This run uses the ASAP7 PDK with modified .lib files. The gates' delay, capacitance and power values were changed, so the results differ from those of the original ASAP7. The other PDK files (.lef, .gds, wire RC) are unchanged.

<file path="config.mk">
export PLATFORM = asap7
export DESIGN_NAME = atm_session_ctrl
export DESIGN_NICKNAME = d
export VERILOG_FILES = /design/src/rtl/atm_session_ctrl_pkg.sv /design/src/rtl/atm_account_store.sv /design/src/rtl/atm_session_ctrl.sv
export SDC_FILE = /design/constraint.sdc
export NUM_CORES = 1
export LEC_CHECK = 0
export BUFFER_PORTS_ARGS = -buffer_cell BUFx2_ASAP7_75t_R
export CAP_MARGIN = 20
export CORE_UTILIZATION = 30
export CORNER = TC
export DETAILED_ROUTE_END_ITERATION = 10
export GPL_TIMING_DRIVEN = 0
export PLACE_DENSITY_LB_ADDON = 0.08
export SLEW_MARGIN = 20
export SYNTH_ARGS = -nofsm -noshare
export SYNTH_HDL_FRONTEND = slang
export SYNTH_SLANG_ARGS = --single-unit
export TC_NLDM_LIB_FILES = /design/modified/asap7sc7p5t_AO_RVT_TT_nldm_211120.lib /design/modified/asap7sc7p5t_INVBUF_RVT_TT_nldm_220122.lib /design/modified/asap7sc7p5t_OA_RVT_TT_nldm_211120.lib /design/modified/asap7sc7p5t_SIMPLE_RVT_TT_nldm_211120.lib /design/modified/asap7sc7p5t_SEQ_RVT_TT_nldm_220123.lib
</file>
<file path="constraint.sdc">
# times in ps, capacitances in fF
create_clock -name clk -period 930 [get_ports clk]
set_input_delay 0 -clock clk [delete_from_list [all_inputs] [get_ports clk]]
set_output_delay 0 -clock clk [all_outputs]
set_load 2 [all_outputs]
</file>
<file path="src/rtl/atm_session_ctrl_pkg.sv">
// Shared op codes, status codes, FSM state encodings and misc constants
// for the ATM session controller and its account store.
package atm_session_ctrl_pkg;

  localparam logic TRUE  = 1'b1;
  localparam logic FALSE = 1'b0;

  localparam logic ENGLISH = 1'b0;
  localparam logic ARABIC  = 1'b1;

  localparam logic [2:0] OP_LOGIN      = 3'd0;
  localparam logic [2:0] OP_BALANCE    = 3'd1;
  localparam logic [2:0] OP_WITHDRAW   = 3'd2;
  localparam logic [2:0] OP_DEPOSIT    = 3'd3;
  localparam logic [2:0] OP_CHANGE_PIN = 3'd4;
  localparam logic [2:0] OP_EXIT       = 3'd5;

  localparam logic [2:0] ST_OK           = 3'd0;
  localparam logic [2:0] ST_BAD_PIN      = 3'd1;
  localparam logic [2:0] ST_NO_ACCOUNT   = 3'd2;
  localparam logic [2:0] ST_LOCKED       = 3'd3;
  localparam logic [2:0] ST_INSUFFICIENT = 3'd4;
  localparam logic [2:0] ST_OVERFLOW     = 3'd5;
  localparam logic [2:0] ST_BAD_OP       = 3'd6;
  localparam logic [2:0] ST_TIMEOUT      = 3'd7;

  localparam logic [2:0] S_IDLE    = 3'd0;
  localparam logic [2:0] S_CHECK   = 3'd1;
  localparam logic [2:0] S_SESSION = 3'd2;
  localparam logic [2:0] S_EXEC    = 3'd3;
  localparam logic [2:0] S_RESP    = 3'd4;

endpackage

</file>
<file path="src/rtl/atm_account_store.sv">
// Per-account balance, PIN, fail counter and lock bit storage.
// One combinational read port, one write port; reset restores initial values.
module atm_account_store
  import atm_session_ctrl_pkg::*;
#(
  parameter int                 NUM_ACCOUNTS = 10,
  parameter int                 ACC_W        = 4,
  parameter int                 BAL_W        = 16,
  parameter int                 PIN_W        = 16,
  parameter int                 INIT_BALANCE = 500,
  parameter logic [PIN_W-1:0]   INIT_PIN     = 16'h1234,
  parameter int                 MAX_ATTEMPTS = 3
) (
  input  logic                    clk,
  input  logic                    rst_n,
  input  logic [ACC_W-1:0]        rd_idx,
  output logic [BAL_W-1:0]        rd_balance,
  output logic [PIN_W-1:0]        rd_pin,
  output logic                    rd_locked,
  input  logic [ACC_W-1:0]        wr_idx,
  input  logic                    wr_bal_en,
  input  logic [BAL_W-1:0]        wr_bal,
  input  logic                    wr_pin_en,
  input  logic [PIN_W-1:0]        wr_pin,
  input  logic                    wr_fail_inc,
  input  logic                    wr_fail_clr,
  output logic [NUM_ACCOUNTS-1:0] lock_vec
);

  localparam logic [BAL_W-1:0] INIT_BAL_L = BAL_W'(INIT_BALANCE);
  localparam logic [ACC_W:0]   NUM_ACC_L  = (ACC_W+1)'(NUM_ACCOUNTS);
  localparam logic [2:0]       MAX_L      = 3'(MAX_ATTEMPTS);

  logic [NUM_ACCOUNTS-1:0][BAL_W-1:0] bal_vec;
  logic [NUM_ACCOUNTS-1:0][PIN_W-1:0] pin_vec;
  logic                               rd_in_range;

  for (genvar g = 0; g < NUM_ACCOUNTS; g++) begin : g_acc
    logic [BAL_W-1:0] bal_q, bal_d;
    logic [PIN_W-1:0] pin_q, pin_d;
    logic [2:0]       fail_q, fail_d;
    logic             lock_q, lock_d;
    logic             hit;

    assign hit = (wr_idx == ACC_W'(g));

    always_comb begin
      bal_d  = bal_q;
      pin_d  = pin_q;
      fail_d = fail_q;
      lock_d = lock_q;
      if (hit) begin
        if (wr_bal_en) bal_d = wr_bal;
        if (wr_pin_en) pin_d = wr_pin;
        if (wr_fail_clr) begin
          fail_d = '0;
        end else if (wr_fail_inc && !lock_q) begin
          // Lock on the attempt that brings the count up to the limit
          fail_d = fail_q + 3'd1;
          if (fail_q + 3'd1 == MAX_L) lock_d = TRUE;
        end
      end
    end

    always_ff @(posedge clk or negedge rst_n) begin
      if (!rst_n) begin
        bal_q  <= INIT_BAL_L;
        pin_q  <= INIT_PIN;
        fail_q <= '0;
        lock_q <= FALSE;
      end else begin
        bal_q  <= bal_d;
        pin_q  <= pin_d;
        fail_q <= fail_d;
        lock_q <= lock_d;
      end
    end

    assign bal_vec[g]  = bal_q;
    assign pin_vec[g]  = pin_q;
    assign lock_vec[g] = lock_q;
  end

  assign rd_in_range = ({1'b0, rd_idx} < NUM_ACC_L);
  assign rd_balance  = rd_in_range ? bal_vec[rd_idx]  : '0;
  assign rd_pin      = rd_in_range ? pin_vec[rd_idx]  : '0;
  assign rd_locked   = rd_in_range ? lock_vec[rd_idx] : FALSE;

endmodule

</file>
<file path="src/rtl/atm_session_ctrl.sv">
// ATM login/session controller with valid/ready request port and one-cycle
// response pulse. Optional idle-session timeout under ATM_SESSION_TIMEOUT_EN.
module atm_session_ctrl
  import atm_session_ctrl_pkg::*;
#(
  parameter int               NUM_ACCOUNTS = 10,
  parameter int               ACC_W        = 4,
  parameter int               BAL_W        = 16,
  parameter int               PIN_W        = 16,
  parameter int               INIT_BALANCE = 500,
  parameter logic [PIN_W-1:0] INIT_PIN     = 16'h1234,
  parameter int               MAX_ATTEMPTS = 3,
  parameter int               TIMEOUT_CYC  = 1000
) (
  input  logic                    clk,
  input  logic                    rst_n,
  input  logic                    req_valid,
  output logic                    req_ready,
  input  logic [2:0]              req_op,
  input  logic [ACC_W-1:0]        req_acc,
  input  logic [PIN_W-1:0]        req_pin,
  input  logic [BAL_W-1:0]        req_amount,
  output logic                    rsp_valid,
  output logic [2:0]              rsp_status,
  output logic [BAL_W-1:0]        rsp_balance,
  output logic                    session_active,
  output logic [NUM_ACCOUNTS-1:0] lock_vec
);

  if (MAX_ATTEMPTS < 1 || MAX_ATTEMPTS > 7) begin : g_bad_attempts
    $error("MAX_ATTEMPTS out of range 1..7");
  end
  if (TIMEOUT_CYC < 1) begin : g_bad_timeout
    $error("TIMEOUT_CYC must be at least 1");
  end

  typedef struct packed {
    logic [2:0]       op;
    logic [ACC_W-1:0] acc;
    logic [PIN_W-1:0] pin;
    logic [BAL_W-1:0] amount;
  } req_t;

  localparam logic [ACC_W:0] NUM_ACC_L = (ACC_W+1)'(NUM_ACCOUNTS);

  logic [2:0]       state_q, state_d;
  req_t             req_q, req_d, req_in;
  logic             sess_act_q, sess_act_d;
  logic [ACC_W-1:0] sess_acc_q, sess_acc_d;
  logic             rsp_valid_q, rsp_valid_d;
  logic [2:0]       rsp_status_q, rsp_status_d;
  logic [BAL_W-1:0] rsp_balance_q, rsp_balance_d;

  logic             accept;
  logic             tmo_expire;
  logic [ACC_W-1:0] st_idx;
  logic [BAL_W-1:0] rd_balance;
  logic [PIN_W-1:0] rd_pin;
  logic             rd_locked;
  logic             wr_bal_en, wr_pin_en, wr_fail_inc, wr_fail_clr;
  logic [BAL_W-1:0] wr_bal;
  logic [BAL_W:0]   dep_sum;

  assign req_ready = rst_n & ((state_q == S_IDLE) | (state_q == S_SESSION));
  assign accept    = req_valid & req_ready;
  assign req_in    = '{op: req_op, acc: req_acc, pin: req_pin, amount: req_amount};

  // CHECK looks at the account being logged into; everything else at the session account
  assign st_idx  = (state_q == S_CHECK) ? req_q.acc : sess_acc_q;
  assign dep_sum = {1'b0, rd_balance} + {1'b0, req_q.amount};

  atm_account_store #(
    .NUM_ACCOUNTS (NUM_ACCOUNTS),
    .ACC_W        (ACC_W),
    .BAL_W        (BAL_W),
    .PIN_W        (PIN_W),
    .INIT_BALANCE (INIT_BALANCE),
    .INIT_PIN     (INIT_PIN),
    .MAX_ATTEMPTS (MAX_ATTEMPTS)
  ) u_store (
    .clk         (clk),
    .rst_n       (rst_n),
    .rd_idx      (st_idx),
    .rd_balance  (rd_balance),
    .rd_pin      (rd_pin),
    .rd_locked   (rd_locked),
    .wr_idx      (st_idx),
    .wr_bal_en   (wr_bal_en),
    .wr_bal      (wr_bal),
    .wr_pin_en   (wr_pin_en),
    .wr_pin      (req_q.pin),
    .wr_fail_inc (wr_fail_inc),
    .wr_fail_clr (wr_fail_clr),
    .lock_vec    (lock_vec)
  );

`ifdef ATM_SESSION_TIMEOUT_EN
  localparam int CNT_W = $clog2(TIMEOUT_CYC + 1);

  logic [CNT_W-1:0] tmo_cnt_q, tmo_cnt_d;

  // An accept in the expiring cycle wins: the counter only advances on idle SESSION cycles
  always_comb begin
    tmo_cnt_d  = '0;
    tmo_expire = FALSE;
    if (state_q == S_SESSION && !accept) begin
      tmo_cnt_d  = tmo_cnt_q + 1'b1;
      tmo_expire = (tmo_cnt_q == CNT_W'(TIMEOUT_CYC - 1));
    end
  end

  always_ff @(posedge clk or negedge rst_n) begin
    if (!rst_n) tmo_cnt_q <= '0;
    else        tmo_cnt_q <= tmo_cnt_d;
  end
`else
  assign tmo_expire = FALSE;
`endif

  always_comb begin
    state_d       = state_q;
    req_d         = req_q;
    sess_act_d    = sess_act_q;
    sess_acc_d    = sess_acc_q;
    rsp_valid_d   = FALSE;
    rsp_status_d  = rsp_status_q;
    rsp_balance_d = rsp_balance_q;
    wr_bal_en     = FALSE;
    wr_bal        = rd_balance;
    wr_pin_en     = FALSE;
    wr_fail_inc   = FALSE;
    wr_fail_clr   = FALSE;

    case (state_q)
      S_IDLE: begin
        if (accept) begin
          req_d = req_in;
          if (req_in.op == OP_LOGIN) begin
            state_d = S_CHECK;
          end else begin
            state_d       = S_RESP;
            rsp_valid_d   = TRUE;
            rsp_status_d  = (req_in.op == OP_EXIT) ? ST_OK : ST_BAD_OP;
            rsp_balance_d = '0;
          end
        end
      end

      S_CHECK: begin
        state_d       = S_RESP;
        rsp_valid_d   = TRUE;
        rsp_balance_d = '0;
        if ({1'b0, req_q.acc} >= NUM_ACC_L) begin
          rsp_status_d = ST_NO_ACCOUNT;
        end else if (rd_locked) begin
          rsp_status_d = ST_LOCKED;
        end else if (rd_pin != req_q.pin) begin
          rsp_status_d = ST_BAD_PIN;
          wr_fail_inc  = TRUE;
        end else begin
          rsp_status_d  = ST_OK;
          wr_fail_clr   = TRUE;
          sess_act_d    = TRUE;
          sess_acc_d    = req_q.acc;
          rsp_balance_d = rd_balance;
        end
      end

      S_SESSION: begin
        if (accept) begin
          req_d = req_in;
          case (req_in.op)
            OP_BALANCE, OP_WITHDRAW, OP_DEPOSIT, OP_CHANGE_PIN: state_d = S_EXEC;
            OP_EXIT: begin
              state_d       = S_RESP;
              rsp_valid_d   = TRUE;
              rsp_status_d  = ST_OK;
              rsp_balance_d = '0;
              sess_act_d    = FALSE;
            end
            default: begin
              state_d       = S_RESP;
              rsp_valid_d   = TRUE;
              rsp_status_d  = ST_BAD_OP;
              rsp_balance_d = rd_balance;
            end
          endcase
        end else if (tmo_expire) begin
          state_d       = S_RESP;
          rsp_valid_d   = TRUE;
          rsp_status_d  = ST_TIMEOUT;
          rsp_balance_d = '0;
          sess_act_d    = FALSE;
        end
      end

      S_EXEC: begin
        state_d       = S_RESP;
        rsp_valid_d   = TRUE;
        rsp_status_d  = ST_OK;
        rsp_balance_d = rd_balance;
        case (req_q.op)
          OP_WITHDRAW: begin
            if (req_q.amount > rd_balance) begin
              rsp_status_d = ST_INSUFFICIENT;
            end else begin
              wr_bal_en     = TRUE;
              wr_bal        = rd_balance - req_q.amount;
              rsp_balance_d = wr_bal;
            end
          end
          OP_DEPOSIT: begin
            if (dep_sum[BAL_W]) begin
              rsp_status_d = ST_OVERFLOW;
            end else begin
              wr_bal_en     = TRUE;
              wr_bal        = dep_sum[BAL_W-1:0];
              rsp_balance_d = wr_bal;
            end
          end
          OP_CHANGE_PIN: wr_pin_en = TRUE;
          default: ;
        endcase
      end

      S_RESP:  state_d = sess_act_q ? S_SESSION : S_IDLE;
      default: state_d = S_IDLE;
    endcase
  end

  always_ff @(posedge clk or negedge rst_n) begin
    if (!rst_n) begin
      state_q       <= S_IDLE;
      req_q         <= '0;
      sess_act_q    <= FALSE;
      sess_acc_q    <= '0;
      rsp_valid_q   <= FALSE;
      rsp_status_q  <= '0;
      rsp_balance_q <= '0;
    end else begin
      state_q       <= state_d;
      req_q         <= req_d;
      sess_act_q    <= sess_act_d;
      sess_acc_q    <= sess_acc_d;
      rsp_valid_q   <= rsp_valid_d;
      rsp_status_q  <= rsp_status_d;
      rsp_balance_q <= rsp_balance_d;
    end
  end

  assign rsp_valid      = rsp_valid_q;
  assign rsp_status     = rsp_status_q;
  assign rsp_balance    = rsp_balance_q;
  assign session_active = sess_act_q &
                          ((state_q == S_SESSION) | (state_q == S_EXEC) | (state_q == S_RESP));

endmodule

</file>
<file path="asap7_excerpts/config.mk">
# From asap7/config.mk (excerpt)
# The design's config.mk overrides what is set with ?=.
export DONT_USE_CELLS          = *x1p*_ASAP7* *xp*_ASAP7*
export DONT_USE_CELLS          += SDF* ICG*
export IO_PLACER_H             ?= M4
export IO_PLACER_V             ?= M5
export PLACE_DENSITY ?= 0.60
export MIN_ROUTING_LAYER       ?= M2
export MIN_CLK_ROUTING_LAYER   ?= M4
export MAX_ROUTING_LAYER       ?= M7
</file>
<file path="asap7_excerpts/tech.lef">
# From asap7/lef/asap7_tech_1x_201209.lef (excerpt)
LAYER M1
  TYPE ROUTING ;
  DIRECTION VERTICAL ;
  PITCH 0.036 ;
  WIDTH 0.018 ;
END M1
LAYER M2
  TYPE ROUTING ;
  DIRECTION HORIZONTAL ;
  WIDTH 0.018 ;
  PITCH 0.045 0.036 ;
END M2
LAYER M3
  TYPE ROUTING ;
  DIRECTION VERTICAL ;
  PITCH 0.036 ;
  WIDTH 0.018 ;
END M3
LAYER M4
  TYPE ROUTING ;
  DIRECTION HORIZONTAL ;
  PITCH 0.048 ;
  WIDTH 0.024 ;
END M4
LAYER M5
  TYPE ROUTING ;
  DIRECTION VERTICAL ;
  PITCH 0.048 ;
  WIDTH 0.024 ;
END M5
LAYER M6
  TYPE ROUTING ;
  DIRECTION HORIZONTAL ;
  PITCH 0.064 ;
  WIDTH 0.032 ;
END M6
LAYER M7
  TYPE ROUTING ;
  DIRECTION VERTICAL ;
  PITCH 0.064 ;
  WIDTH 0.032 ;
  TYPE ROUTING ;
  DIRECTION VERTICAL ;
END M7
# From asap7/lef/asap7sc7p5t_28_R_1x_220121a.lef (excerpt)
SITE asap7sc7p5t
  CLASS CORE ;
  SIZE 0.054 BY 0.270 ;
END asap7sc7p5t
</file>
<file path="asap7_excerpts/setRC.tcl">
# From asap7/setRC.tcl (excerpt)
# kohm/um and fF/um, for estimates until the routed wires are extracted.
set_layer_rc -layer M2 -resistance 4.62311E-02 -capacitance 1.84542E-01
set_layer_rc -layer M3 -resistance 3.63251E-02 -capacitance 1.53955E-01
set_layer_rc -layer M4 -resistance 2.03083E-02 -capacitance 1.89434E-01
set_layer_rc -layer M5 -resistance 1.93005E-02 -capacitance 1.71593E-01
set_layer_rc -layer M6 -resistance 1.18619E-02 -capacitance 1.76146E-01
set_layer_rc -layer M7 -resistance 1.25311E-02 -capacitance 1.47030E-01
set_wire_rc -signal -resistance 3.23151E-02 -capacitance 1.73323E-01
set_wire_rc -clock -resistance 5.13971E-02 -capacitance 1.44549E-01
</file>
<file path="asap7_excerpts/modified/cells.lib">
/* modified .lib: these are not the original PDK's values */
/* An excerpt, not the whole library; the values are the modified ones that the flow read. It holds,
   for a selection of cell families, the type with the most total area after synthesis of run 1. It
   also covers part of the worst setup path after layout of run 1. Some of that path's arcs have
   their delay table, with only the index points near the path's slews and loads. Of an arc's
   conditions, only those that set its delay on the path are kept. The other tables are samples, cut
   to their first index points. All files have the units and conditions of the first. Everything
   else is left out. */
/* /design/modified/asap7sc7p5t_AO_RVT_TT_nldm_211120.lib (modified) */
library (asap7sc7p5t_AO_RVT_TT_nldm_211120) {
  delay_model : table_lookup;
  capacitive_load_unit (1,ff);
  leakage_power_unit : "1pW";
  time_unit : "1ps";
  voltage_unit : "1V";
  input_threshold_pct_fall : 50;
  input_threshold_pct_rise : 50;
  nom_voltage : 0.7;
  output_threshold_pct_fall : 50;
  output_threshold_pct_rise : 50;
  slew_lower_threshold_pct_fall : 10;
  slew_lower_threshold_pct_rise : 10;
  slew_upper_threshold_pct_fall : 90;
  slew_upper_threshold_pct_rise : 90;
  lu_table_template (delay_template_7x7_x1) {
    variable_1 : input_net_transition;
    variable_2 : total_output_net_capacitance;
  }
  cell (AO21x1_ASAP7_75t_R) {
    area : 0.08748;
    leakage_power () {
      value : 97.0664;
    }
    pin (Y) {
      direction : output;
      function : "(A1 * A2) + (B)";
    }
    pin (A1) {
      direction : input;
      capacitance : 0.533784;
    }
    pin (A2) {
      direction : input;
      capacitance : 0.547219;
    }
    pin (B) {
      direction : input;
      capacitance : 0.547908;
    }
  }
  cell (AO221x1_ASAP7_75t_R) {
    area : 0.1458;
    pin (Y) {
      direction : output;
      function : "(A1 * A2) + (B1 * B2) + (C)";
      timing () {
        related_pin : "A1";
        timing_sense : positive_unate;
        timing_type : combinational;
        when : "(A2 * B1 * !B2 * !C)";
        cell_fall (delay_template_7x7_x1) {
          index_1 ("10, 20, 40");
          index_2 ("1.44, 2.88");
          values ( \
            "35.9288, 42.273", \
            "38.1494, 44.4859", \
            "42.1275, 48.4986" \
          );
        }
      }
    }
    pin (A1) {
      direction : input;
      capacitance : 0.453034;
    }
    pin (A2) {
      direction : input;
      capacitance : 0.420102;
    }
    pin (B1) {
      direction : input;
      capacitance : 0.497123;
    }
    pin (B2) {
      direction : input;
      capacitance : 0.465556;
    }
    pin (C) {
      direction : input;
      capacitance : 0.462392;
    }
  }
}
/* /design/modified/asap7sc7p5t_INVBUF_RVT_TT_nldm_220122.lib (modified) */
library (asap7sc7p5t_INVBUF_RVT_TT_nldm_211120) {
  lu_table_template (delay_template_7x7_x1) {
    variable_1 : input_net_transition;
    variable_2 : total_output_net_capacitance;
  }
  cell (BUFx2_ASAP7_75t_R) {
    area : 0.0729;
    leakage_power () {
      value : 60.0274;
    }
    pin (Y) {
      direction : output;
      function : "A";
    }
    pin (A) {
      direction : input;
      capacitance : 0.609078;
    }
  }
  cell (BUFx6f_ASAP7_75t_R) {
    area : 0.1458;
    pin (Y) {
      direction : output;
      function : "A";
      timing () {
        related_pin : "A";
        timing_sense : positive_unate;
        timing_type : combinational;
        cell_rise (delay_template_7x7_x1) {
          index_1 ("20, 40, 80");
          index_2 ("5.76, 11.52, 23.04");
          values ( \
            "27.4439, 32.7026, 42.5476", \
            "33.7165, 39.033, 48.9272", \
            "42.2891, 47.6981, 57.6051" \
          );
        }
      }
    }
    pin (A) {
      direction : input;
      capacitance : 1.37127;
    }
  }
  cell (INVx1_ASAP7_75t_R) {
    area : 0.04374;
    leakage_power () {
      value : 35.2996;
    }
    pin (Y) {
      direction : output;
      function : "!A";
      timing () {
        related_pin : "A";
        timing_sense : negative_unate;
        timing_type : combinational;
        cell_fall (delay_template_7x7_x1) {
          index_1 ("40, 80");
          index_2 ("1.44, 2.88, 5.76");
          values ( \
            "14.0799, 19.4207, 27.6887", \
            "18.7371, 26.2253, 37.2426" \
          );
        }
      }
    }
    pin (A) {
      direction : input;
      capacitance : 0.557935;
    }
  }
}
/* /design/modified/asap7sc7p5t_OA_RVT_TT_nldm_211120.lib (modified) */
library (asap7sc7p5t_OA_RVT_TT_nldm_211120) {
  lu_table_template (delay_template_7x7_x1) {
    variable_1 : input_net_transition;
    variable_2 : total_output_net_capacitance;
  }
  power_lut_template (power_template_7x7_x1) {
    variable_1 : input_transition_time;
    variable_2 : total_output_net_capacitance;
  }
  cell (OA21x2_ASAP7_75t_R) {
    area : 0.10206;
    leakage_power () {
      value : 110.25;
    }
    pin (Y) {
      direction : output;
      function : "(A1 * B) + (A2 * B)";
      timing () {
        related_pin : "A2";
        timing_sense : positive_unate;
        timing_type : combinational;
        cell_fall (delay_template_7x7_x1) {
          index_1 ("10, 20");
          index_2 ("1.44, 2.88, 5.76");
          values ( \
            "24.8617, 28.2915, 33.9602", \
            "27.9808, 31.4093, 37.0924" \
          );
        }
      }
      internal_power () {
        related_pin : "B";
        when : "(!A1 * A2)";
        rise_power (power_template_7x7_x1) {
          index_1 ("5, 10, 20");
          index_2 ("1.44, 2.88, 5.76");
          values ( \
            "0.164767, 0.172729, 0.180807", \
            "0.161254, 0.168976, 0.177261", \
            "0.157284, 0.16086, 0.169858" \
          );
        }
      }
    }
    pin (A1) {
      direction : input;
      capacitance : 0.465935;
    }
    pin (A2) {
      direction : input;
      capacitance : 0.491308;
    }
    pin (B) {
      direction : input;
      capacitance : 0.481029;
    }
  }
}
/* /design/modified/asap7sc7p5t_SIMPLE_RVT_TT_nldm_211120.lib (modified) */
library (asap7sc7p5t_SIMPLE_RVT_TT_nldm_211120) {
  lu_table_template (delay_template_7x7_x1) {
    variable_1 : input_net_transition;
    variable_2 : total_output_net_capacitance;
  }
  power_lut_template (power_template_7x7_x1) {
    variable_1 : input_transition_time;
    variable_2 : total_output_net_capacitance;
  }
  cell (AND3x1_ASAP7_75t_R) {
    area : 0.08748;
    leakage_power () {
      value : 73.5548;
    }
    pin (Y) {
      direction : output;
      function : "(A * B * C)";
    }
    pin (A) {
      direction : input;
      capacitance : 0.53078;
    }
    pin (B) {
      direction : input;
      capacitance : 0.497714;
    }
    pin (C) {
      direction : input;
      capacitance : 0.497061;
    }
  }
  cell (AND3x2_ASAP7_75t_R) {
    area : 0.10206;
    pin (Y) {
      direction : output;
      function : "(A * B * C)";
      timing () {
        related_pin : "B";
        timing_sense : positive_unate;
        timing_type : combinational;
        cell_fall (delay_template_7x7_x1) {
          index_1 ("20, 40");
          index_2 ("2.88, 5.76");
          values ( \
            "22.0485, 26.5089", \
            "27.4729, 31.9922" \
          );
        }
      }
    }
    pin (A) {
      direction : input;
      capacitance : 0.531412;
    }
    pin (B) {
      direction : input;
      capacitance : 0.495725;
    }
    pin (C) {
      direction : input;
      capacitance : 0.525703;
    }
  }
  cell (FAx1_ASAP7_75t_R) {
    area : 0.20412;
    pin (CON) {
      direction : output;
      function : "(!A * !B) + (!A * !CI) + (!B * !CI)";
      timing () {
        related_pin : "B";
        timing_sense : negative_unate;
        timing_type : combinational;
        when : "(A * !CI)";
        cell_fall (delay_template_7x7_x1) {
          index_1 ("20, 40, 80");
          index_2 ("2.88, 5.76");
          values ( \
            "34.8575, 52.2126", \
            "41.6139, 59.1199", \
            "54.2859, 73.4223" \
          );
        }
      }
    }
    pin (SN) {
      direction : output;
      function : "(A * B * !CI) + (A * !B * CI) + (!A * B * CI) + (!A * !B * !CI)";
    }
    pin (A) {
      direction : input;
      capacitance : 1.46157;
    }
    pin (B) {
      direction : input;
      capacitance : 1.59737;
    }
    pin (CI) {
      direction : input;
      capacitance : 1.19557;
    }
  }
  cell (MAJx2_ASAP7_75t_R) {
    area : 0.13122;
    leakage_power () {
      value : 116.018;
    }
    pin (Y) {
      direction : output;
      function : "(A * B) + (A * C) + (B * C)";
    }
    pin (A) {
      direction : input;
      capacitance : 0.478094;
    }
    pin (B) {
      direction : input;
      capacitance : 0.902168;
    }
    pin (C) {
      direction : input;
      capacitance : 0.767208;
    }
  }
  cell (NAND2x1_ASAP7_75t_R) {
    area : 0.08748;
    leakage_power () {
      value : 79.3749;
    }
    pin (Y) {
      direction : output;
      function : "(!A) + (!B)";
      internal_power () {
        related_pin : "B";
        rise_power (power_template_7x7_x1) {
          index_1 ("5, 10, 20");
          index_2 ("0.72, 1.44");
          values ( \
            "0.133788, 0.13911", \
            "0.128524, 0.132694", \
            "0.123317, 0.12649" \
          );
        }
      }
    }
    pin (A) {
      direction : input;
      capacitance : 0.990183;
    }
    pin (B) {
      direction : input;
      capacitance : 0.990331;
    }
  }
  cell (NAND3x2_ASAP7_75t_R) {
    area : 0.2916;
    pin (Y) {
      direction : output;
      function : "(!A) + (!B) + (!C)";
      timing () {
        related_pin : "B";
        timing_sense : negative_unate;
        timing_type : combinational;
        cell_fall (delay_template_7x7_x1) {
          index_1 ("20, 40, 80");
          index_2 ("1.44, 2.88, 5.76, 11.52");
          values ( \
            "13.0367, 15.7079, 20.4622, 29.3213", \
            "15.8774, 19.1515, 24.7383, 34.5925", \
            "19.2274, 23.6836, 30.9616, 42.8054" \
          );
        }
      }
    }
    pin (A) {
      direction : input;
      capacitance : 2.64384;
    }
    pin (B) {
      direction : input;
      capacitance : 2.58437;
    }
    pin (C) {
      direction : input;
      capacitance : 2.38467;
    }
  }
  cell (NOR2x1_ASAP7_75t_R) {
    area : 0.08748;
    leakage_power () {
      value : 68.1121;
    }
    pin (Y) {
      direction : output;
      function : "(!A * !B)";
      timing () {
        related_pin : "A";
        timing_sense : negative_unate;
        timing_type : combinational;
        cell_rise (delay_template_7x7_x1) {
          index_1 ("5, 10");
          index_2 ("0.72, 1.44");
          values ( \
            "7.97669, 10.388", \
            "9.26898, 11.6994" \
          );
        }
      }
    }
    pin (A) {
      direction : input;
      capacitance : 0.941278;
    }
    pin (B) {
      direction : input;
      capacitance : 0.956149;
    }
  }
  cell (OR3x1_ASAP7_75t_R) {
    area : 0.08748;
    leakage_power () {
      value : 65.1991;
    }
    pin (Y) {
      direction : output;
      function : "(A) + (B) + (C)";
      timing () {
        related_pin : "B";
        timing_sense : positive_unate;
        timing_type : combinational;
        cell_rise (delay_template_7x7_x1) {
          index_1 ("5, 10");
          index_2 ("2.88, 5.76");
          values ( \
            "28.8818, 43.4054", \
            "31.0803, 45.6122" \
          );
        }
      }
    }
    pin (A) {
      direction : input;
      capacitance : 0.66249;
    }
    pin (B) {
      direction : input;
      capacitance : 0.619429;
    }
    pin (C) {
      direction : input;
      capacitance : 0.61975;
    }
  }
  cell (TIEHIx1_ASAP7_75t_R) {
    area : 0.04374;
    leakage_power () {
      value : 0.455953;
    }
    pin (H) {
      direction : output;
      function : "1";
    }
  }
  cell (XNOR2x2_ASAP7_75t_R) {
    area : 0.16038;
    leakage_power () {
      value : 99.3455;
    }
    pin (Y) {
      direction : output;
      function : "(A * B) + (!A * !B)";
      timing () {
        related_pin : "A";
        timing_sense : positive_unate;
        timing_type : combinational;
        when : "B";
        cell_rise (delay_template_7x7_x1) {
          index_1 ("5, 10, 20");
          index_2 ("1.44, 2.88");
          values ( \
            "16.5346, 19.3251", \
            "17.4064, 20.1965", \
            "19.1039, 21.8848" \
          );
        }
      }
    }
    pin (A) {
      direction : input;
      capacitance : 0.787851;
    }
    pin (B) {
      direction : input;
      capacitance : 0.761682;
    }
  }
}
/* /design/modified/asap7sc7p5t_SEQ_RVT_TT_nldm_220123.lib (modified) */
library (asap7sc7p5t_SEQ_RVT_TT_nldm_220123) {
  lu_table_template (delay_template_7x7) {
    variable_1 : input_net_transition;
    variable_2 : total_output_net_capacitance;
  }
  power_lut_template (passive_power_template_7x1) {
    variable_1 : input_transition_time;
  }
  cell (DFFASRHQNx1_ASAP7_75t_R) {
    area : 0.37908;
    leakage_power () {
      value : 256.814;
    }
    pin (QN) {
      direction : output;
      function : "IQN";
      timing () {
        related_pin : "CLK";
        timing_sense : non_unate;
        timing_type : rising_edge;
        cell_rise (delay_template_7x7) {
          index_1 ("20, 40, 80");
          index_2 ("2.88, 5.76");
          values ( \
            "65.1873, 78.3032", \
            "70.3712, 83.4908", \
            "77.7206, 90.8401" \
          );
        }
      }
    }
    pin (CLK) {
      direction : input;
      capacitance : 0.449012;
      internal_power () {
        when : "(!D * !RESETN * !SETN * !QN)";
        rise_power (passive_power_template_7x1) {
          index_1 ("5, 10, 20");
          values ( \
            "0.178899, 0.176952, 0.173683" \
          );
        }
      }
    }
    pin (D) {
      direction : input;
      capacitance : 0.544829;
    }
    pin (RESETN) {
      direction : input;
      capacitance : 0.717596;
    }
    pin (SETN) {
      direction : input;
      capacitance : 1.04707;
    }
    ff (IQN,IQNN) {
      clear : "!SETN";
      clocked_on : "CLK";
      next_state : "!D";
      preset : "!RESETN";
    }
  }
}
</file>
(results with the modified .lib)
* Use of the excerpt's cells after synthesis of run 1
** Instances and area
- DFFASRHQNx1 :: number 427, total area 161.867 µm²
- OA21x2 :: number 340, total area 34.700 µm²
- NAND2x1 :: number 318, total area 27.819 µm²
- AO21x1 :: number 244, total area 21.345 µm²
- AND3x1 :: number 216, total area 18.896 µm²
- BUFx2 :: number 195, total area 14.216 µm²
- NOR2x1 :: number 88, total area 7.698 µm²
- OR3x1 :: number 78, total area 6.823 µm²
- INVx1 :: number 135, total area 5.905 µm²
- AO221x1 :: number 26, total area 3.791 µm²
- XNOR2x2 :: number 14, total area 2.245 µm²
- MAJx2 :: number 14, total area 1.837 µm²
- BUFx6f :: number 10, total area 1.458 µm²
- FAx1 :: number 2, total area 0.408 µm²
- AND3x2 :: number 1, total area 0.102 µm²
- TIEHIx1 :: number 1, total area 0.044 µm²
- types not in the excerpt (36) :: number 654, total area 83.091 µm²
- total :: number 2763, total area 392.246 µm²

* Worst setup path after layout of run 1, arc by arc
Extracted parasitics: loads include the wires, and delays are computed at the effective capacitance, not at the whole load.
** Launch
- Kind :: register to register
- Launch clock arrival :: 139.5 ps
** Arcs
- DFFASRHQNx1 :: arc CLK to QN, edges rise to rise, input wire delay 0.0 ps, input transition 29.0 ps, output load 3.57 fF, arc delay 70.4 ps
- INVx1 :: arc A to Y, edges rise to fall, input wire delay 0.4 ps, input transition 43.1 ps, output load 3.90 fF, arc delay 22.7 ps
- OR4x2 :: arc B to Y, edges fall to fall, input wire delay 0.5 ps, input transition 28.7 ps, output load 10.65 fF, arc delay 87.8 ps
- NAND2x2 :: arc A to Y, edges fall to rise, input wire delay 4.8 ps, input transition 69.9 ps, output load 6.60 fF, arc delay 46.5 ps
- BUFx6f :: arc A to Y, edges rise to rise, input wire delay 0.7 ps, input transition 53.2 ps, output load 12.89 fF, arc delay 42.1 ps
- BUFx3 :: arc A to Y, edges rise to rise, input wire delay 2.6 ps, input transition 32.3 ps, output load 12.25 fF, arc delay 44.1 ps
- AND2x2 :: arc B to Y, edges rise to rise, input wire delay 4.5 ps, input transition 56.4 ps, output load 0.64 fF, arc delay 26.0 ps
- OR3x1 :: arc B to Y, edges rise to rise, input wire delay 0.0 ps, input transition 8.5 ps, output load 3.72 fF, arc delay 34.2 ps
- NAND3x2 :: arc B to Y, edges rise to fall, input wire delay 0.9 ps, input transition 47.3 ps, output load 4.03 fF, arc delay 21.9 ps
- INVx1 :: arc A to Y, edges fall to rise, input wire delay 1.3 ps, input transition 26.5 ps, output load 4.71 fF, arc delay 24.1 ps
- FAx1 :: arc B to CON, edges rise to fall, input wire delay 0.3 ps, input transition 37.3 ps, output load 3.30 fF, arc delay 43.1 ps
- OR4x1 :: arc A to Y, edges fall to fall, input wire delay 0.4 ps, input transition 58.6 ps, output load 1.06 fF, arc delay 59.2 ps
- AO31x2 :: arc A3 to Y, edges fall to fall, input wire delay 0.0 ps, input transition 21.7 ps, output load 3.41 fF, arc delay 30.5 ps
- AO221x1 :: arc A1 to Y, edges fall to fall, input wire delay 0.6 ps, input transition 17.8 ps, output load 2.11 fF, arc delay 40.4 ps
- AND3x2 :: arc B to Y, edges fall to fall, input wire delay 0.3 ps, input transition 24.0 ps, output load 4.87 fF, arc delay 25.9 ps
- OA21x2 :: arc A2 to Y, edges fall to fall, input wire delay 0.2 ps, input transition 18.7 ps, output load 4.42 fF, arc delay 33.6 ps
- BUFx3 :: arc A to Y, edges fall to fall, input wire delay 1.0 ps, input transition 22.7 ps, output load 11.58 fF, arc delay 42.8 ps
- AO32x1 :: arc B2 to Y, edges fall to fall, input wire delay 2.2 ps, input transition 40.9 ps, output load 1.28 fF, arc delay 45.8 ps
- AOI211x1 :: arc C to Y, edges fall to rise, input wire delay 0.1 ps, input transition 16.9 ps, output load 3.32 fF, arc delay 32.6 ps
- BUFx2 :: arc A to Y, edges rise to rise, input wire delay 0.4 ps, input transition 57.6 ps, output load 13.87 fF, arc delay 66.5 ps
- AOI21x1 :: arc A1 to Y, edges rise to fall, input wire delay 8.4 ps, input transition 90.4 ps, output load 0.67 fF, arc delay 22.5 ps
** At the end point
- Data arrival time :: 1032.2 ps
- Required time :: 1049.3 ps
- Slack :: 17.1 ps

(results with the modified .lib)
==> metrics.csv, run 1 <==
metric,value,unit
R2R Path End,u_store.g_acc[4].bal_q[3]$_DFFE_PN0P_,
CTS Root Cell,BUFx8,
Max-Cap Viols,0,
pin count of the biggest net entering global routing,59,
Setup TNS,0,ps
worst-path fanout max,10,
top post-synthesis cells by area,"DFFASRHQNx1 41%, OA21x2 8.8%, NAND2x1 7.1%, AO21x1 5.4%, AND3x1 4.8%",
switching fraction of total power,51.0,%
routability cong.,0.613,
Syn. warnings,1,
Sink Count,427,
Lkg Pwr,0.265,uW
drt initial violations,795,
"CTS clk-pin slew, worst paths",29,ps
"flops & latches, synth",427,
Pwr Density,2570,nW/um2
minimum clock period,913,ps
Buffers on Ports,73,
Die Y,38.2,um
Tot GR Track Use,11.7,%
cell area after layout,460,um2
WHS Path Cells,8,
Rows,133,
Final Hold Fails,0,
WP data required,1049,ps
Min-Delay Endpoint,req_q[14]$_DFFE_PN0P_,
Worst Path Arrival,1032,ps
die width,38.2,um
post-DR wirelength/cell,3.74,um
Main synth FF type,DFFASRHQNx1,
Hold Path Class,primary input to flop,
H-tree lvl count,1,
vias per std cell,8.49,
Logic pwr share,46.5,%
die area,1460,um2
WP depth,20,
I/O pins,74,
detailed placer's ending HPWL,10700,um
Crit Path Category,flop to flop,
Core ar.,1300,um2
register area,162,um2
DRT M2 WL,6020,um
R2R Path Start,req_q[32]$_DFFE_PN0P_,
"delay-heaviest family, CP",simple AND/OR/NAND/NOR gates,
max incr delay on CP,88,ps
top-count cell post-synth,DFFASRHQNx1,
first-pass GRT wire length,20000,um
layout net count,3598,
proportion of layout cells with a drive suffix above 1,36.2,%
post-synthesis cell count,2763,
CTS tree,built,
mapped cell area,392,um2
Slew headroom,48.6,%
RSZ-0062 raised after global routing,false,
hold_ws,10.5,ps
M3 WL,6880,um
hold path startpoint,req_amount[14],
Post-Place Cells,3603,
M4 WL,1430,um
sum of buffers and inverters on the critical path,6,
internal power,580,uW
Worst R2R Path Depth,20,
"antenna viol nets, final",0,
Sequential Power Share,23.8,%
routed wire length,14600,um
Skew-Pair Late Insertion Delay,142,ps
"Seq/Total Area, Yosys",41.3,%
net switching power,603,uW
Unique masters post-synth,52,
Area Overhead vs Synth,17.3,%
Layout Skew,19.9,ps
area occupied by multi-input gates,206,um2
Post-synth ARST share,100,%
worst-path cell chain,"INVx1, OR4x2, NAND2x2, BUFx6f, BUFx3, AND2x2, OR3x1, NAND3x2, INVx1, FAx1, OR4x1, AO31x2, AO221x1, AND3x2, OA21x2, BUFx3, AO32x1, AOI211x1, BUFx2, AOI21x1",
total gr overflow,0,
DRC Markers,0,
"top cells by count, synth","427 x DFFASRHQNx1, 340 x OA21x2, 318 x NAND2x1, 244 x AO21x1, 216 x AND3x1",
final setup vio count,0,
antenna diode count,0,
post-route non-filler standard cell count,3906,
CTS max path bufs,3,
maximum VDD drop,0.00154,V
Final Util,35.5,%
fin crit share,98.2,%
Pre-antenna DRT Iters,4,
vias in the first global route,27800,
Fillers,6248,
maximum clock rate,1.10,GHz
cell taking the most area after synthesis,DFFASRHQNx1,
critical path launch point type,flop,
status,"complete, no violations",
Clock Power Share,29.7,%
count of pins over their slew limit,0,
Starting Density,30.2,%
worst slew pin tran,164,ps
Register-to-Register Setup Slack,17,ps
Vias,33200,
Worst path slowest cell,OR4x2,
area share of the largest cell type after synthesis,41.3,%
Mean Syn Cell Area,0.142,um2
DP Area,430,um2
critical path capture point type,flop,
CTS Buf Count,25,
[cell usage in the layout, fill, tap and decap left out, types with 78 or more instances in the layout]
cell / n
AOI21x1: 79
AND3x1: 216
NOR2x1: 88
OR3x1: 78
INVx1: 139
BUFx2: 503
OA21x2: 340
NAND2x1: 317
DFFASRHQNx1: 427
AO21x1: 244
TIEHIx1: 427
AND2x2: 101
[cells by family after synthesis]
group	Yosys count	synth area share, %
AO/OA/AOI/OAI	984	29.2
AND/OR/NAND/NOR	936	21.6
flip-flops	427	41.3
buffers and inverters	374	6.27
XOR/XNOR	25	1.02
adder cells (fa/ha/maj)	16	0.572
other	1	0.0112
[registers in the layout (all words and copies together), names as in the netlist]
signal / flops
state_q: 3
sess_acc_q: 4
sess_act_q: 1
req_q: 39
rsp_status: 3
u_store.g_acc.pin_q: 160
u_store.g_acc.fail_q: 30
u_store.g_acc.lock_q: 10
u_store.g_acc.bal_q: 160
rsp_balance: 16
rsp_valid: 1
[power by group through the flow]
stage,registers (uW),clock network (uW),logic [uW]
final,282,351,550
after global routing,284,372,572
after CTS,281,356,540
after detailed placement,289,0,514
after global placement,290,0,509
after floorplan,281,0,384
[cell type report]
cell class / instances / area share (%)
sequential: 427 / 35.2
multi-input combinational: 1961 / 44.8
clock inverter: 11 / 0.273
timing repair buffer: 344 / 6.19
buffer: 231 / 4.01
inverter: 137 / 1.31
tie: 427 / 4.06
tap: 333 / 2.11
clock buffer: 35 / 2.11
[metal layers]
metal	share of wire (%)	vias to the layer above	track usage, %
M7	0	-	0
M6	0.027	0	0
M5	1.9	4	1.52
M4	9.8	151	2.82
M3	47	2253	23.1
M2	41	19800	29.6
M1	-	11000	-
[per-stage QoR]
step	power, uW	setup slack, ps
2_1_floorplan	665	154
3_3_place_gp	799	-745
3_5_place_dp	803	-55.5
4_1_cts	1180	0.697
5_1_grt	1230	0.554
6_report	1180	17.1
[worst max path at each step]
| stage | from | slack (ps) | to |
|---|---|---|---|
| after floorplan | state_q[1]$_DFFE_PN0P_ | 154 | u_store.g_acc[3].bal_q[1]$_DFFE_PN0P_ |
| after global placement | rst_n | -745 | rsp_balance[3]$_DFFE_PN0P_ |
| after detailed placement | state_q[1]$_DFFE_PN0P_ | -55 | u_store.g_acc[5].bal_q[11]$_DFFE_PN0P_ |
| after CTS | req_q[33]$_DFFE_PN0P_ | 0.7 | u_store.g_acc[5].bal_q[11]$_DFFE_PN0P_ |
| after global routing | req_q[32]$_DFFE_PN0P_ | 0.6 | u_store.g_acc[4].bal_q[3]$_DFFE_PN0P_ |
| final | req_q[32]$_DFFE_PN0P_ | 17 | u_store.g_acc[4].bal_q[3]$_DFFE_PN0P_ |
[tightest hold or removal path, delay by kind of cell]
family | cells | cell delay, ps
buffers and inverters | 6 | 129
AND/OR/NAND/NOR | 1 | 13
AO/OA/AOI/OAI | 1 | 18
[what timing repair did]
item,4_1_cts,5_1_grt
hold buffers,245,0
setup endpoints to repair,168,146
gates cloned,0,1
gates resized for setup,1,14
setup buffers,6,11
pin swaps,3,7
endpoints found under the hold margin,381,0
Note: power is estimated with default switching activity, not from simulation.
==> run 2: changes to the inputs <==
--- a/config.mk
+++ b/config.mk
@@ -15,5 +15,7 @@
 export SLEW_MARGIN = 20
 export SYNTH_ARGS = -nofsm -noshare
 export SYNTH_HDL_FRONTEND = slang
+export SYNTH_HIERARCHICAL = 1
+export SYNTH_MINIMUM_KEEP_SIZE = 0
 export SYNTH_SLANG_ARGS = --single-unit
 export TC_NLDM_LIB_FILES = /design/modified/asap7sc7p5t_AO_RVT_TT_nldm_211120.lib /design/modified/asap7sc7p5t_INVBUF_RVT_TT_nldm_220122.lib /design/modified/asap7sc7p5t_OA_RVT_TT_nldm_211120.lib /design/modified/asap7sc7p5t_SIMPLE_RVT_TT_nldm_211120.lib /design/modified/asap7sc7p5t_SEQ_RVT_TT_nldm_220123.lib
==> constraint.sdc (replaced) <==
# times in ps, capacitances in fF
create_clock -name clk -period 1000 [get_ports clk]
set_input_delay 0 -clock clk [delete_from_list [all_inputs] [get_ports clk]]
set_output_delay 0 -clock clk [all_outputs]
set_load 2 [all_outputs]
(results with the modified .lib)
==> run 2 against run 1 <==
  * Utilization grew 0.45 points
  * Cell area shrank 6.2%
  * Non-clock buffer count shrank 11
  * Area after synthesis shrank 7.3%
  * Clock skew shrank 0.51 ps
  * First-iteration DRC count shrank 8.3%
  * Critical path depth grew 6
  * Die area shrank 7.0%
  * Sequential power shrank 12%
  * Critical path type unchanged
  * Clock-buffer cell count shrank 1
==> metrics.csv, run 2 <==
metric,value,unit
dpl ws,-150,ps
"antenna viol nets, final",0,
M4 WL,801,um
maximum clock rate,1.03,GHz
proportion of layout cells with a drive suffix above 1,28.7,%
critical path launch point type,flop,
Pwr Density,2310,nW/um2
Vias,28800,
I/O pins,74,
Crit Path Category,flop to flop,
switching fraction of total power,49.6,%
Rows,128,
post-synthesis simple-gate area fraction,21.9,%
top-count cell post-synth,AO21x1,
fin crit share,97.0,%
antenna diode count,0,
post-synthesis cell count,2620,
vias per std cell,7.69,
Mean Syn Cell Area,0.139,um2
compound-gate portion of the synthesized area,23.1,%
Syn. warnings,33,
minimum clock period,970,ps
main combinational cell family by area after synthesis,compound AO/OA/AOI/OAI gates,
H-tree lvl count,1,
die area,1350,um2
"top cells by count, synth","471 x AO21x1, 427 x DFFASRHQNx1, 280 x NOR2x1, 209 x NAND2x1, 200 x INVx1",
Post-synth ARST share,100,%
post-DR wirelength/cell,2.97,um
top post-synthesis cells by area,"DFFASRHQNx1 45%, AO21x1 11%, NOR2x1 6.7%, NAND2x1 5.0%, BUFx2 3.7%",
die width,36.8,um
Worst R2R Path Depth,26,
CTS max path bufs,3,
"commonest cells after routing, fill and taps aside","473 x BUFx2, 471 x AO21x1, 427 x DFFASRHQNx1, 427 x TIEHIx1, 280 x NOR2x1",
area share of the largest cell type after synthesis,44.5,%
DRC Markers,0,
Fillers,5856,
Final Hold Fails,0,
maximum VDD drop,0.00125,V
final worst slack,30.4,ps
Unique masters post-synth,46,
drt initial violations,729,
Sink Count,427,
status,"complete, no violations",
Worst Path Arrival,1093,ps
cell taking the most area after synthesis,DFFASRHQNx1,
Core ar.,1200,um2
Pre-antenna DRT Iters,4,
final setup vio count,0,
Starting Density,30.2,%
Max-Cap Viols,0,
Die Y,36.8,um
xor/xnor cell area share of the yosys netlist,2.07,%
"Seq/Total Area, Yosys",44.5,%
register area,162,um2
Final Util,35.9,%
CTS tree,built,
Hold Path Class,primary input to flop,
worst-path fanout max,15,
RSZ-0062 raised after global routing,false,
adder-cell share of the synthesized area,0.762,%
Lkg Pwr,0.256,uW
routability cong.,0.580,
layout net count,3443,
M3 WL,5470,um
critical path capture point type,flop,
Tot GR Track Use,9.55,%
Largest regs,"u_store/g_acc.bal_q x160, u_store/g_acc.pin_q x160, req_q x39",
Setup TNS,0,ps
Tot Pwr,998,uW
Area Overhead vs Synth,18.8,%
Buffers on Ports,73,
total gr overflow,0,
Slew headroom,50.5,%
Clock Power Share,33.3,%
CTS Root Cell,BUFx8,
count of pins over their slew limit,0,
pin count of the biggest net entering global routing,62,
worst slew pin tran,158,ps
internal power,502,uW
first-pass GRT wire length,15900,um
"flops & latches, synth",427,
Sequential Power Share,24.9,%
DRT M2 WL,4650,um
CTS Buf Count,25,
WP data required,1123,ps
"most common cell after layout, fill and taps aside",BUFx2,
Layout Skew,19.4,ps
routed wire length,11100,um
Skew-Pair Late Insertion Delay,139,ps
vias in the first global route,25100,
mapped cell area,363,um2
Logic pwr share,41.9,%
net switching power,495,uW
WHS Path Cells,8,
"CTS clk-pin slew, worst paths",22,ps
detailed placer's ending HPWL,8290,um
Main synth FF type,DFFASRHQNx1,
area occupied by multi-input gates,174,um2
run 2: worst max-delay path: stages (launching register included):
cell and delay (ps):
DFFASRHQNx1 60, INVx1 23, OR3x1 44, BUFx3 35, NAND2x1 16, OA21x2 47, INVx1 34, BUFx3 46
OA211x2 41, OR3x1 36, AO33x2 63, INVx1 20, FAx1 27, MAJx2 37, MAJx2 37, AOI221x1 34
OAI21x1 24, BUFx3 34, AO22x1 34, BUFx3 37, AO32x1 39, AO32x1 32, OA21x2 26, AO21x1 25
BUFx2 45, NAND2x1 30, OAI21x1 14
run 2: what timing repair did:
action	4_1_cts	5_1_grt
endpoints found under the setup margin	160	158
pin swaps	2	1
setup buffers	5	1
gates cloned	1	0
hold buffers	239	0
endpoints found under the hold margin	196	0
run 2: path summary, 6_finish.rpt:
| check | startpoint | endpoint | slack (ps) |
|---|---|---|---|
| max reg2reg | state_q[1]$_DFFE_PN0P_ | u_store/g_acc[3].bal_q[4]$_DFFE_PN1P_ | 30 |
| min reg2reg | u_store/g_acc[3].pin_q[6]$_DFFE_PN0P_ | u_store/g_acc[3].pin_q[6]$_DFFE_PN0P_ | 53 |
| min | req_pin[5] | req_q[21]$_DFFE_PN0P_ | 11 |
| max in group asynchronous | rst_n | u_store/g_acc[6].pin_q[4]$_DFFE_PN1P_ | 616 |
| max | state_q[1]$_DFFE_PN0P_ | u_store/g_acc[3].bal_q[4]$_DFFE_PN1P_ | 30 |
| min in group asynchronous | rst_n | req_q[7]$_DFFE_PN0P_ | 27 |
run 2: routing by layer:
metal  vias up  GRT usage (%)  share of wire [%]
M4         118           1.44                7.2
M1       10100              -                  -
M2       16900           24.1                 42
M5           2          0.963                1.5
M6           0              0                  0
M7           -              0                  0
M3        1573           19.9                 49
run 2: cells by family (layout without fill, tap and decap cells):
| kind of cell | Yosys count | count (layout) |
|---|---|---|
| compound gates | 806 | 806 |
| xor+xnor | 47 | 47 |
| fa+ha+maj | 20 | 20 |
| buf+inv | 438 | 810 |
| flops | 427 | 427 |
| other cells | 2 | 427 |
| simple gates | 880 | 880 |
run 2: cell type report:
cell class / count / share of cell area [%]
flip-flops and latches: 427 / 37.5
multi-input cells: 1753 / 40.4
well taps: 321 / 2.17
inverters: 201 / 2.04
clock buffers: 34 / 2.22
plain buffers: 236 / 4.61
repair buffers: 328 / 6.27
tie cells: 427 / 4.33
clock inverters: 11 / 0.446
run 2: per-stage QoR:
stage	cell area [um2]	hold slack, ps	std cells
after CTS	431	0.234	3735
after floorplan	382	-24.8	3045
final	432	11.4	3738
after detailed placement	400	13.8	3446
after global placement	397	32.5	3439
after global routing	432	2.24	3738
run 2: power groups by stage:
stage	Clock (uW)	Combinational, uW	Sequential (uW)
after global placement	0	390	256
after detailed placement	0	394	256
after global routing	354	443	250
after floorplan	0	295	251
after CTS	339	418	248
final	332	418	248
==> run 3: changes to the inputs <==
--- a/config.mk
+++ b/config.mk
@@ -11,7 +11,7 @@
 export CORNER = TC
 export DETAILED_ROUTE_END_ITERATION = 10
 export GPL_TIMING_DRIVEN = 0
-export PLACE_DENSITY_LB_ADDON = 0.08
+export PLACE_DENSITY = 0.57
 export SLEW_MARGIN = 20
 export SYNTH_ARGS = -nofsm -noshare
 export SYNTH_HDL_FRONTEND = slang
(results with the modified .lib)
==> run 3 against run 2 <==
  * Non-clock buffer count shrank 26
  * Clock power decreased by 9.3%
  * Utilization decreased by 0.27 points
  * Flip-flop and latch count did not move
  * Total power down 3.3%
  * Combinational power about the same
  * Largest cell class unchanged
  * Clock skew shrank 2.0 ps
  * Die area unchanged
  * Routed wire length shrank 6.9%
  * Register-to-register slack better by 2 ps
==> metrics.csv, run 3 (synthesis gave the netlist of run 2 again) <==
metric,value,unit
Pwr Density,2250,nW/um2
register area,162,um2
RSZ-0062 raised after global routing,false,
hold_ws,12.0,ps
routed wire length,10300,um
H-tree lvl count,1,
Rows,128,
Hold Path Class,primary input to flop,
status,"complete, no violations",
critical path launch point type,flop,
routability cong.,0.585,
maximum clock rate,1.03,GHz
post-DR wirelength/cell,2.79,um
Final Util,35.6,%
WHS Path Cells,7,
Max-Cap Viols,0,
antenna diode count,0,
total gr overflow,0,
Sink Count,427,
layout net count,3415,
area occupied by multi-input gates,174,um2
maximum VDD drop,0.00114,V
CTS Root Cell,BUFx8,
pin count of the biggest net entering global routing,63,
Worst R2R Path Depth,26,
proportion of layout cells with a drive suffix above 1,28.0,%
die width,36.8,um
CTS tree,built,
Fillers,5907,
first-pass GRT wire length,15000,um
Area Overhead vs Synth,17.9,%
Buffers on Ports,73,
detailed placer's ending HPWL,7500,um
fin crit share,96.8,%
Skew-Pair Late Insertion Delay,133,ps
vias in the first global route,24400,
worst-path fanout max,10,
Pre-antenna DRT Iters,4,
vias per std cell,7.77,
worst slew pin tran,177,ps
"antenna viol nets, final",0,
CTS Buf Count,23,
I/O pins,74,
drt initial violations,742,
"CTS clk-pin slew, worst paths",24,ps
Final Hold Fails,0,
"commonest cells after routing, fill and taps aside","471 x AO21x1, 447 x BUFx2, 427 x DFFASRHQNx1, 427 x TIEHIx1, 280 x NOR2x1",
Starting Density,30.2,%
Die Y,36.8,um
count of pins over their slew limit,0,
CTS max path bufs,3,
Layout Skew,17.3,ps
final setup vio count,0,
Crit Path Category,flop to flop,
Worst Path Arrival,1073,ps
WP data required,1105,ps
"most common cell after layout, fill and taps aside",AO21x1,
minimum clock period,968,ps
critical path capture point type,flop,
Core ar.,1200,um2
Lkg Pwr,0.254,uW
Tot Pwr,965,uW
DRC Markers,0,
Tot GR Track Use,8.87,%
Vias,28800,
Slew headroom,44.8,%
Largest regs,"u_store/g_acc.bal_q x160, u_store/g_acc.pin_q x160, req_q x39",
die area,1350,um2
## run 3: cell count changes in the layout (fill, tap and decap cells not counted), moves of 2 or more
cell | before | now
BUFx16f | 22 | 20
BUFx2 | 473 | 447
BUFx24 | 9 | 12
BUFx3 | 50 | 53
BUFx4f | 12 | 7
INVx3 | 3 | 1
## run 3: repair_timing
action | in CTS | in global routing
cloned | 2 | 0
endpoints found under the setup margin | 160 | 150
hold endpoints to repair | 207 | 5
setup buffers | 3 | 8
pin swaps | 3 | 4
hold buffers | 205 | 1
## run 3: final timing paths
path	from	slack, ps	to
max	state_q[1]$_DFFE_PN0P_	32	u_store/g_acc[2].bal_q[15]$_DFFE_PN0P_
min	req_op[0]	12	req_q[36]$_DFFE_PN0P_
max reg2reg	state_q[1]$_DFFE_PN0P_	32	u_store/g_acc[2].bal_q[15]$_DFFE_PN0P_
min reg2reg	u_store/g_acc[3].bal_q[5]$_DFFE_PN1P_	53	u_store/g_acc[3].bal_q[5]$_DFFE_PN1P_
max in group asynchronous	rst_n	669	u_store/g_acc[6].bal_q[7]$_DFFE_PN1P_
min in group asynchronous	rst_n	20	u_store/g_acc[9].fail_q[2]$_DFFE_PN0P_
## run 3: through the flow
step / setup WS (ps) / cell area, um2 / setup TNS, ps / cells
final: 32.0 / 428 / 0 / 3705
after global routing: 12.1 / 428 / 0 / 3705
after CTS: 4.91 / 427 / 0 / 3696
after detailed placement: -123 / 401 / -12818 / 3448
after global placement: -572 / 397 / -113091 / 3439
after floorplan: 68.2 / 382 / 0 / 3045
## run 3: layer usage
layer	wire, um	GRT usage [%]	up-vias	part of all wire (%)
M7	0	0	-	0
M6	1	0	0	0.0097
M5	183	0.998	4	1.8
M4	993	1.79	137	9.6
M3	5050	18.2	1805	49
M2	4100	22.2	16800	40
M1	-	-	10100	-
## run 3: final cells by class
class / count / area share (%)
Clock inverter: 9 / 0.265
Clock buffer: 29 / 2.04
Buffer: 237 / 4.59
Tap cell: 321 / 2.18
Tie cell: 427 / 4.36
Sequential cell: 427 / 37.8
Inverter: 201 / 2.06
Multi-Input combinational cell: 1753 / 40.7
Timing Repair Buffer: 301 / 6.00
## run 3: report_power, final
| group | switching, uW | leakage (uW) | internal, uW |
|---|---|---|---|
| sequential | 23.7 | 0.0547 | 225 |
| clock | 184 | 0.00666 | 117 |
| combinational | 268 | 0.193 | 147 |
| total | 476 | 0.254 | 489 |
## run 3: worst max-delay path, cell delays in order (launching register included)
cell         delay [ps]
DFFASRHQNx1          60
INVx1                23
OR3x1                43
BUFx3                35
AOI21x1              24
BUFx6f               34
BUFx12f              30
INVx2                19
BUFx4f               41
BUFx6f               43
NAND2x1              16
AO33x2               53
NOR2x1               18
FAx1                 34
MAJx2                34
MAJx2                31
AOI221x1             34
OAI21x1              42
AOI22x1              24
OA21x2               32
BUFx6f               33
OR2x2                36
INVx2                17
AND4x1               33
BUFx2                36
BUFx2                53
AO21x1               31
